--- src/rtl/seq_mult4_ctrl_pkg.sv ---
// Shared definitions for the sequential shift-add multiplier.
package seq_mult4_ctrl_pkg;

  // Default operand width; the product is twice this wide.
  localparam int unsigned DefaultWidth = 4;

  // Controller states.
  typedef enum logic {
    StIdle = 1'b0,
    StRun  = 1'b1
  } state_e;

  // Step counter width: enough bits to count 0..width.
  function automatic int unsigned cnt_width(input int unsigned width);
    return $clog2(width + 1);
  endfunction

endpackage

--- src/rtl/seq_mult4_ctrl_if.sv ---
// Start/operand/result bundle between a requester and the multiplier.
interface seq_mult4_ctrl_if
  import seq_mult4_ctrl_pkg::*;
#(
  parameter int unsigned WIDTH = DefaultWidth
) ();

  logic               Start;
  logic [WIDTH-1:0]   A;
  logic [WIDTH-1:0]   B;
  logic               Busy;
  logic               Done;
  logic [2*WIDTH-1:0] Product;

  // Requester side.
  modport master (
    output Start,
    output A,
    output B,
    input  Busy,
    input  Done,
    input  Product
  );

  // Multiplier side.
  modport slave (
    input  Start,
    input  A,
    input  B,
    output Busy,
    output Done,
    output Product
  );

endinterface

--- src/rtl/seq_mult4_ctrl_add_nbit.sv ---
// Width-bit ripple-carry adder: half adder in bit 0, full adders above.
module add_nbit #(
  parameter int unsigned Width = 4
) (
  input  logic [Width-1:0] a_i,
  input  logic [Width-1:0] b_i,
  output logic [Width-1:0] sum_o,
  output logic             cout_o
);

  // carry[i] is the carry into bit i.
  logic [Width:1] carry;

  for (genvar i = 0; i < Width; i++) begin : g_cell
    if (i == 0) begin : g_ha
      assign sum_o[i]     = a_i[i] ^ b_i[i];
      assign carry[i + 1] = a_i[i] & b_i[i];
    end else begin : g_fa
      assign sum_o[i]     = a_i[i] ^ b_i[i] ^ carry[i];
      assign carry[i + 1] = (a_i[i] & b_i[i]) | (carry[i] & (a_i[i] ^ b_i[i]));
    end
  end

  assign cout_o = carry[Width];

endmodule

--- src/rtl/seq_mult4_ctrl.sv ---
// Sequential unsigned shift-add multiplier controller: one add/shift step per
// cycle, fixed latency of WIDTH cycles from Start acceptance to Done.
module seq_mult4_ctrl
  import seq_mult4_ctrl_pkg::*;
#(
  parameter int unsigned WIDTH = DefaultWidth
) (
  input logic            Clk,
  input logic            Rst_n,
  seq_mult4_ctrl_if.slave bus
);

  localparam int unsigned CntW = cnt_width(WIDTH);
  localparam int unsigned PW   = 2 * WIDTH;

  state_e            state_q, state_d;
  logic [CntW-1:0]   cnt_q, cnt_d;
  logic [WIDTH-1:0]  mcand_q, mcand_d;
  // acc = {high half (partial sum), low half (remaining multiplier bits)}
  logic [PW-1:0]     acc_q, acc_d;
  logic [PW-1:0]     product_q, product_d;
  logic              done_q, done_d;

  logic [WIDTH-1:0]  sum;
  logic              cout;
  logic [WIDTH:0]    hi_next;
  logic [PW-1:0]     acc_step;
  logic              last_step;

  add_nbit #(
    .Width(WIDTH)
  ) u_add (
    .a_i   (acc_q[PW-1:WIDTH]),
    .b_i   (mcand_q),
    .sum_o (sum),
    .cout_o(cout)
  );

  // One shift-add step: conditional add into the high half, then shift
  // {carry, high, low} right by one.
  always_comb begin
    hi_next = {1'b0, acc_q[PW-1:WIDTH]};
    if (acc_q[0]) begin
      hi_next = {cout, sum};
    end
    acc_step  = {hi_next, acc_q[WIDTH-1:1]};
    last_step = (cnt_q == CntW'(WIDTH - 1));
  end

  // Next-state and datapath load decisions.
  always_comb begin
    state_d   = state_q;
    cnt_d     = cnt_q;
    mcand_d   = mcand_q;
    acc_d     = acc_q;
    product_d = product_q;
    done_d    = 1'b0;
    case (state_q)
      StIdle: begin
        if (bus.Start) begin
          state_d = StRun;
          cnt_d   = '0;
          mcand_d = bus.A;
          acc_d   = {{WIDTH{1'b0}}, bus.B};
        end
      end
      StRun: begin
        acc_d = acc_step;
        cnt_d = cnt_q + CntW'(1);
        if (last_step) begin
          state_d   = StIdle;
          product_d = acc_step;
          done_d    = 1'b1;
        end
      end
      default: begin
        state_d = StIdle;
      end
    endcase
  end

  // FSM state register.
  always_ff @(posedge Clk) begin
    if (!Rst_n) begin
      state_q <= StIdle;
    end else begin
      state_q <= state_d;
    end
  end

  // Counter, operand, accumulator and result registers.
  always_ff @(posedge Clk) begin
    if (!Rst_n) begin
      cnt_q     <= '0;
      mcand_q   <= '0;
      acc_q     <= '0;
      product_q <= '0;
      done_q    <= 1'b0;
    end else begin
      cnt_q     <= cnt_d;
      mcand_q   <= mcand_d;
      acc_q     <= acc_d;
      product_q <= product_d;
      done_q    <= done_d;
    end
  end

  assign bus.Busy    = (state_q == StRun);
  assign bus.Done    = done_q;
  assign bus.Product = product_q;

endmodule

--- src/flat_wrapper.sv ---
// flat-port wrapper written by rule: the top's interface ports become plain ports
module seq_mult4_ctrl_flat import seq_mult4_ctrl_pkg::*;
#(
  parameter int unsigned WIDTH = DefaultWidth
)
  (Clk, Rst_n, bus_Start, bus_A, bus_B, bus_Busy, bus_Done, bus_Product);
  seq_mult4_ctrl_if #(.WIDTH(WIDTH)) bus_i ();
  input logic Clk;
  input logic Rst_n;
  input wire logic [$bits(bus_i.Start)-1:0] bus_Start;
  input wire logic [$bits(bus_i.A)-1:0] bus_A;
  input wire logic [$bits(bus_i.B)-1:0] bus_B;
  output wire logic [$bits(bus_i.Busy)-1:0] bus_Busy;
  output wire logic [$bits(bus_i.Done)-1:0] bus_Done;
  output wire logic [$bits(bus_i.Product)-1:0] bus_Product;
  assign bus_i.Start = bus_Start;
  assign bus_i.A = bus_A;
  assign bus_i.B = bus_B;
  assign bus_Busy = bus_i.Busy;
  assign bus_Done = bus_i.Done;
  assign bus_Product = bus_i.Product;
  seq_mult4_ctrl #(.WIDTH(WIDTH)) u_core (.Clk(Clk), .Rst_n(Rst_n), .bus(bus_i));
endmodule
--- config.mk ---
export PLATFORM = asap7
export DESIGN_NAME = seq_mult4_ctrl_flat
export DESIGN_NICKNAME = d
export VERILOG_FILES = /design/src/rtl/seq_mult4_ctrl_pkg.sv /design/src/rtl/seq_mult4_ctrl_if.sv /design/src/rtl/seq_mult4_ctrl_add_nbit.sv /design/src/rtl/seq_mult4_ctrl.sv /design/src/flat_wrapper.sv
export SDC_FILE = /design/constraint.sdc
export NUM_CORES = 1
export LEC_CHECK = 0
export BUFFER_PORTS_ARGS = -buffer_cell BUFx4_ASAP7_75t_R
export CORE_MARGIN = 1
export CORE_UTILIZATION = 53
export CORNER = BC
export DETAILED_ROUTE_END_ITERATION = 8
export MAX_ROUTING_LAYER = M5
export PLACE_DENSITY = 0.77
export SLEW_MARGIN = 20
export SYNTH_ARGS = -nofsm -noshare
export SYNTH_HDL_FRONTEND = slang
export SYNTH_HIERARCHICAL = 1
export SYNTH_MINIMUM_KEEP_SIZE = 0
export SYNTH_SLANG_ARGS = --single-unit
--- constraint.sdc ---
# times in ps, capacitances in fF
create_clock -name Clk -period 330 [get_ports Clk]
set_input_delay 16.5 -clock Clk [delete_from_list [all_inputs] [get_ports Clk]]
set_output_delay 16.5 -clock Clk [all_outputs]
set_load 1 [all_outputs]
==> impl.org, run 1 <==
** Critical path
- Startpoint of the most critical register-to-register path :: u_core/mcand_q[0]$_SDFFE_PN0P_
- STA puts the critical path data arrival time at 249 ps.
- The worst setup path is launched from a register.
- Setup slack on the worst reg-to-reg path comes out at 108 ps.
- Worst Path Class, Setup :: reg2reg
- Measured in cells, the most critical reg-to-reg path has a length of 11.
- Worst flop-to-flop path endpoint :: u_core/acc_q[6]$_SDFFE_PN0P_
- Of all nets on the critical path, the largest fanout is 2.
- Critical Path RT :: 356 ps
- The worst setup path is captured at a register.

** Power and ir drop
- Across the VDD grid, the largest voltage drop is 5.36 mV.
- Static power due to leakage :: 12.5 nW
- PwrDens :: 10,700 nW/um2
- Total power :: 220 uW

** Detailed routing
- Wire segments on M4 add up to 16 um in the final route.
- Routed wl M3 :: 129 um
- After detailed routing, the wire length on M2 is 111 um.
- Dividing the detail-routed via count by the number of cells gives 5.64.
- Detailed router's first-iteration violation count :: 26
- Final ANT Viol Nets :: 0
- DRC errors left :: 0
- WL/cell :: 1.40 um
- Detailed-route wire length :: 272 um
- Number of vias after detailed routing :: 1,094
- Before antenna repair, the detailed router went through 2 iterations.

** STA
- Final Cycle Share :: 67.4%
- Number of setup violations in the final report :: 0
- At the pin with the least slew margin, the transition time is 79.3 ps.
- Static timing analysis puts the maximum clock frequency at 4.50 GHz.
- Final setup slack of the worst path :: 108 ps
- Fin. Hold Viols :: 0
- Aggregate negative setup slack :: 0 ps
- Number of max-slew violations in the final report :: 0
- The clock arrives with 3.24 ps of skew.
- Tmin final :: 222 ps
- Unrepaired setup endpoints after global routing :: no
- The worst pin sits at a relative slew slack of 75.2%.

** Yosys
- The number of different library cells used by synthesis comes to 24.
- DFFHQNx1 takes more of the synthesized area than any other cell.
- Yosys warnings :: 34
- Counting flops and latches in the post-synthesis netlist gives 25.
- In the post-synthesis netlist, the cell with the most instances is INVx1.
- Fraction of the yosys area taken by sequential cells :: 42.0%
- After synthesis, the cell types taking the most area are DFFHQNx1 (42%), NAND2x1 (8.6%), OA211x2 (7.4%).
- Post-Syn Nets :: 150
- Most frequent cells after synthesis :: INVx1 (28), DFFHQNx1 (25), NAND2x1 (17)
- In the synthesized netlist the dominant register cell turns out to be DFFHQNx1.
- Synth Cell Area :: 17.4 um2
- Fraction of registers with async set or reset after synthesis :: 0%
- Mean Syn Cell Area :: 0.128 um2
- Synthesis handed over a netlist of 136 instances.
- Share of Yosys cell area claimed by the top area cell type :: 42.0%

** Run
- The tool flagged a number of max-cap violations equal to 0.

** Global routing
- Pin count of the biggest net entering global routing :: 17
- Final global-route overflow total :: 0
- Across every metal layer, demand over resource in global routing totals 8.12%.
- Number of global-route vias before repair :: 1,114
- Wire length of the first global-routing pass :: 479 um

** Die
- Vertical extent of the die :: 7.72 um
- Pin placement for this block handled 21 I/O pins.
- Starting density of the core :: 56.7%
- Std-Cell Core Area :: 30.6 um2
- Chip width :: 7.72 um
- # rows :: 20
- The die covers 59.6 um2.

** Clock tree
- Post-CTS repair changed the size of 0 cells.
- Clk pin slew, worst setup/hold paths :: 31 ps
- Source-to-sink clock delay at the later pin of the worst-skew pair :: 37 ps
- Once the clock tree was built, the setup fixing pass inserted 0 buffers.
- Hold buffer count at CTS :: 0
- Clock tree synthesis selected as its root buffer the cell BUFx2.
- TritonCTS built the clock tree.
- Buffer levels on the longest clock path :: 2
- Clock tree synthesis found a total of 25 sinks.
- Buffers inserted during clock tree synthesis total 3.
- CTS built an H-tree with a depth of 1.

** Cells and area
- Post-layout net count :: 169
- Post-Layout Inst Area :: 20.5 um2
- Share of layout cells above drive strength 1 :: 30.5%
- Final core utilization :: 67.0%
- Area overhead of the layout relative to synthesis :: 18.1%
- 0 antenna diodes ended up in the layout.

** Placement
- Count of input and output buffers :: 20
- OpenSTA, run right after detailed placement, puts the worst setup slack at 114 ps.
- Instance area at placement :: 20.1 um2
- Routability-driven placement finished with a final weighted congestion of 0.506.
- Placed wire-length estimate after detailed placement :: 208 um

** Worst hold path
- For hold timing, the worst endpoint is u_core/acc_q[7]$_SDFFE_PN0P_.
- The worst hold path was traced through 2 stages.
- The worst hold path begins at Rst_n.
- The min-delay analysis places its worst path in the category in2reg.

** Status
- Result of the run :: complete, no violations
## critical path, cell delays in order (launching register included)
cell and delay [ps]:
DFFHQNx1 46, INVx1 14, AND2x2 19, FAx1 14, INVx1 12, FAx1 17
INVx1 12, FAx1 31, INVx1 11, NAND2x1 9, AO21x1 18, AOI21x1 8
## placed cells by master (no fill, tap or decap)
cell type,n
INVx1,28
DFFHQNx1,25
BUFx4,20
NAND2x1,17
OA211x2,11
AO21x1,9
OR3x1,7
AOI21x1,4
BUFx2,3
OAI22x1,3
OA21x2,3
AND3x1,3
AND2x2,3
AOI211x1,3
OAI21x1,3
FAx1,3
BUFx12,1
OR2x2,1
NAND2x2,1
INVx2,1
XNOR2x2,1
NOR2x1,1
INVx5,1
AO32x2,1
XOR2x1,1
## cell families (layout without fill, tap and decap cells)
logic type	after synthesis	in the layout	share of synthesized area, %
adder cells (fa/ha/maj)	3	3	3.53
flip-flops	25	25	42.0
AO/OA/AOI/OAI	37	37	24.7
XOR/XNOR	2	2	1.93
buffers and inverters	36	54	10.9
AND/OR/NAND/NOR	33	33	17.0
## metal layers
| metal | share of wire [%] | track usage (%) | vias up |
|---|---|---|---|
| M7 | 0 | - | - |
| M6 | 0 | - | 0 |
| M5 | 5.5 | 2.93 | 0 |
| M4 | 5.9 | 1.54 | 15 |
| M3 | 47 | 12.8 | 43 |
| M2 | 41 | 13.1 | 571 |
| M1 | - | - | 465 |
## stage by stage
| stage | hold slack, ps | std cells |
|---|---|---|
| finish | 2.52 | 194 |
| global route | 0.286 | 194 |
| CTS | 1.07 | 194 |
| global placement | 34.8 | 190 |
| floorplan | 25.5 | 136 |
| detailed placement | 35.0 | 190 |
## worst max-delay path by stage
stage / end / startpoint / slack (ps) / cells after the start
final: u_core/acc_q[6]$_SDFFE_PN0P_ / u_core/mcand_q[0]$_SDFFE_PN0P_ / 108 / 11
after global routing: u_core/acc_q[6]$_SDFFE_PN0P_ / u_core/acc_q[4]$_SDFFE_PN0P_ / 93 / 11
after CTS: u_core/acc_q[6]$_SDFFE_PN0P_ / u_core/mcand_q[0]$_SDFFE_PN0P_ / 108 / 11
after detailed placement: u_core/acc_q[6]$_SDFFE_PN0P_ / u_core/mcand_q[0]$_SDFFE_PN0P_ / 114 / 11
after global placement: u_core/acc_q[6]$_SDFFE_PN0P_ / u_core/acc_q[4]$_SDFFE_PN0P_ / 120 / 11
after floorplan: u_core/acc_q[6]$_SDFFE_PN0P_ / u_core/acc_q[4]$_SDFFE_PN0P_ / 124 / 11
## final cells by class
cell class,count,area [um2]
clock buffers,4,0.452
well taps,40,1.17
repair buffers,20,2.04
inverters,30,1.39
flip-flops and latches,25,7.29
multi-input cells,75,8.18
fillers,155,10.1
## state kept, by name, summed over array words and instances, names as in the netlist
name and flops:
u_core/mcand_q 4, u_core/bus.Busy 1, u_core/bus.Product 8, u_core/cnt_q 3, u_core/bus.Done 1, u_core/acc_q 8
## where the power goes
part           leakage, nW  switching (mW)  internal, mW  total (mW)
Clock                0.359          0.0350        0.0331      0.0680
Sequential            4.08         0.00532         0.118       0.124
Combinational         8.03          0.0144        0.0142      0.0286
Note: power is estimated with default switching activity, not from simulation.
==> run 2, diff against run 1 <==
Settings changed: CORE_UTILIZATION 53 to 50, PLACE_DENSITY 0.77 to 0.76.
Clock period 330 ps to 180 ps, I/O delays scaled along.
==> impl.org, run 2 (synthesis gave the netlist of run 1 again) <==
** Status
- Result of the run :: finished, violations left
- Failing checks :: negative setup slack

** STA
- Smallest hold slack :: 2.70 ps (+0.181 ps)
- The max-slew violation total from the final report is 0 (unchanged).
- The number of endpoints failing setup at the final stage was 3 (+3).
- Final Cycle Share :: 117% (+49 points)
- The worst setup slack after layout came to -29.8 ps (-137 ps).
- Final Skew :: 4.16 ps (+0.923 ps)
- Actual transition at the worst max-transition pin :: 53.1 ps (-26.2 ps)
- Max-slew headroom :: 83.4% (+8.2 points)
- The number of hold violations in the final report was 0 (unchanged).
- Setup repair after global routing could not meet its margin everywhere.
- FMAX :: 4.77 GHz (+6.0%)
- Tmin final :: 210 ps (-12.6 ps)

** Global routing
- The via count of the first global-routing pass came to 1,295 (+16%).
- Pin count of the biggest net entering global routing :: 17 (unchanged)
- Busiest metal layer after global routing :: M3
- The M4 track utilization from global routing came to 2.08% (+0.54 points).
- Grt M3 use :: 14.8% (+2.0 points)
- Wire length of the first global-routing pass :: 520 um (+8.6%)
- Global routing usage summed across all routing layers :: 8.77% (+0.65 points)
- M2 usage :: 12.8% (-0.33 points)
- The sum of overflow across all layers after global routing is 0 (unchanged).

** Clock tree
- Number of buffers created by CTS :: 3 (unchanged)
- TritonCTS sink count :: 25 (unchanged)
- TritonCTS built the clock tree.
- Cell at the root of the clock tree :: BUFx2
- Clk pin slew, worst setup/hold paths :: 34 ps (+3 ps)
- Number of levels in the clock H-tree :: 1 (unchanged)
- The largest buffer count on any clock path is 2 (unchanged).
- Source-to-sink clock delay at the later pin of the worst-skew pair :: 38 ps (about the same)

** Cells and area
- Number of diodes :: 0 (unchanged)
- Post-layout net count :: 186 (+10%)
- Share of layout cells above drive strength 1 :: 38.6% (+8.1 points)
- The area growth from synthesis to layout is 28.2%.
- Final core utilization :: 67.3% (+0.33 points)
- The layout filler cell count came to 177 (+14%).
- Post-Layout Inst Area :: 22.3 um2 (+8.5%)
- Non-filler instance count after layout :: 213 (+9.8%)
- Most common library cell in the layout ignoring fill and taps :: INVx1
- Leaving out fill and tap cells, the most frequent cells in the layout are INVx1 (26), DFFHQNx1 (25), BUFx4 (20).

** Power and ir drop
- PwrDens :: 20,500 nW/um2 (+91%)
- The overall power was 456 uW (+110%).
- Static power due to leakage :: 14.1 nW (+13%)
- Peak supply drop :: 10.6 mV (+97%)

** Die
- The starting utilization of the core area is 52.5% (-4.2 points).
- The overall die width was 7.89 um (+2.2%).
- The die height is 7.89 um (+2.2%).
- Die Area :: 62.3 um2 (+4.5%)
- # rows :: 21 (+5.0%)
- Std-Cell Core Area :: 33.1 um2 (+8.0%)
- Io pins :: 21 (unchanged)

** Detailed routing
- The per-cell via count in the routed design is 5.65 (+0.24%).
- DRC errors left :: 0 (unchanged)
- Final ANT Viol Nets :: 0 (unchanged)
- Detailed router's first-iteration violation count :: 19 (-27%)
- The total length of routed wires was 300 um (+10%).
- The number of optimization iterations in the first detailed-route pass came to 4 (+2).
- The per-cell routed wire length is 1.41 um (+0.46%).
- Number of vias after detailed routing :: 1,204 (+10%)

** Run
- The max capacitance violation total came to 0 (unchanged).

** Critical path
- The worst endpoint data arrival time was 238 ps (-10 ps).
- Endpoint kind of the worst setup timing path :: register
- Worst Path Class, Setup :: reg2reg
- The critical-path maximum fanout came to 2 (unchanged).
- The worst endpoint required time was 209 ps (-148 ps).
- CP Launch Type :: register

** Placement
- Number of placed cells counting well taps :: 202 (+6.3%)
- The final weighted congestion of routability-driven global placement came to 0.519 (+2.6%).
- The instance area at placement is 21.0 um2 (+4.7%).
- The post-DP HPWL came to 226 um (+8.7%).
- Count of input and output buffers :: 20 (unchanged)

** Worst hold path
- Class of the tightest hold or removal check :: in2reg
-- run 2: changes by cell type in the layout (fill, tap and decap cells not counted), sizes merged --
cell,change
BUF,+17
-- run 2: report_power, final --
part	leakage (nW)	internal [mW]	total, mW	switching [mW]
logic	9.44	0.0340	0.0661	0.0320
clock network	0.587	0.0970	0.166	0.0689
registers	4.08	0.217	0.224	0.00689
total	14.1	0.348	0.456	0.108
-- run 2: final timing paths --
| kind | from | endpoint | slack, ps | cells past startpoint |
|---|---|---|---|---|
| worst max register to register | u_core/mcand_q[0]$_SDFFE_PN0P_ | u_core/acc_q[6]$_SDFFE_PN0P_ | -30 | 11 |
| worst max-delay path | u_core/mcand_q[0]$_SDFFE_PN0P_ | u_core/acc_q[6]$_SDFFE_PN0P_ | -30 | 11 |
| worst min-delay path | bus_B[0] | u_core/acc_q[0]$_SDFFE_PN0P_ | 3 | 4 |
| worst min register to register | u_core/bus.Product[5]$_SDFFE_PN0P_ | u_core/bus.Product[5]$_SDFFE_PN0P_ | 36 | 1 |
-- run 2: critical path, cell delays in order (launching register included) --
cell and delay, ps:
DFFHQNx1 43, INVx1 11, AND2x4 15, FAx1 15, INVx1 12, FAx1 17, INVx1 12, FAx1 29
INVx1 11, NAND2x1 9, AO21x1 18, AOI21x1 8
-- run 2: cell type report --
type | count | area (um2) | area share, %
Clock buffer | 4 | 0.656 | 2.95
Inverter | 30 | 1.41 | 6.35
Multi-Input combinational cell | 75 | 8.24 | 37.0
Sequential cell | 25 | 7.29 | 32.7
Tap cell | 42 | 1.22 | 5.50
Timing Repair Buffer | 37 | 3.44 | 15.5
-- run 2: per-stage QoR --
step | setup TNS, ps | setup WS (ps)
after floorplan | -60.1 | -25.7
after detailed placement | -75.8 | -29.7
final | -66.2 | -29.8
after global placement | -55.4 | -24.4
after CTS | -73.6 | -31.7
after global routing | -104 | -37.8
-- run 2: what timing repair did --
action / CTS / global route
pin swaps: 1 / 0
setup buffers: 1 / 0
hold buffers: 5 / 1
endpoints found under the hold margin: 5 / 1
gates resized for setup: 1 / 1
setup endpoints to repair: 6 / 7
-- run 2: routing by layer --
| metal | wire length (um) | vias up | share of wire, % |
|---|---|---|---|
| M7 | 0 | - | 0 |
| M6 | 0 | 0 | 0 |
| M5 | 16 | 0 | 5.3 |
| M4 | 23 | 19 | 7.7 |
| M3 | 157 | 63 | 52 |
| M2 | 101 | 623 | 34 |
| M1 | - | 499 | - |
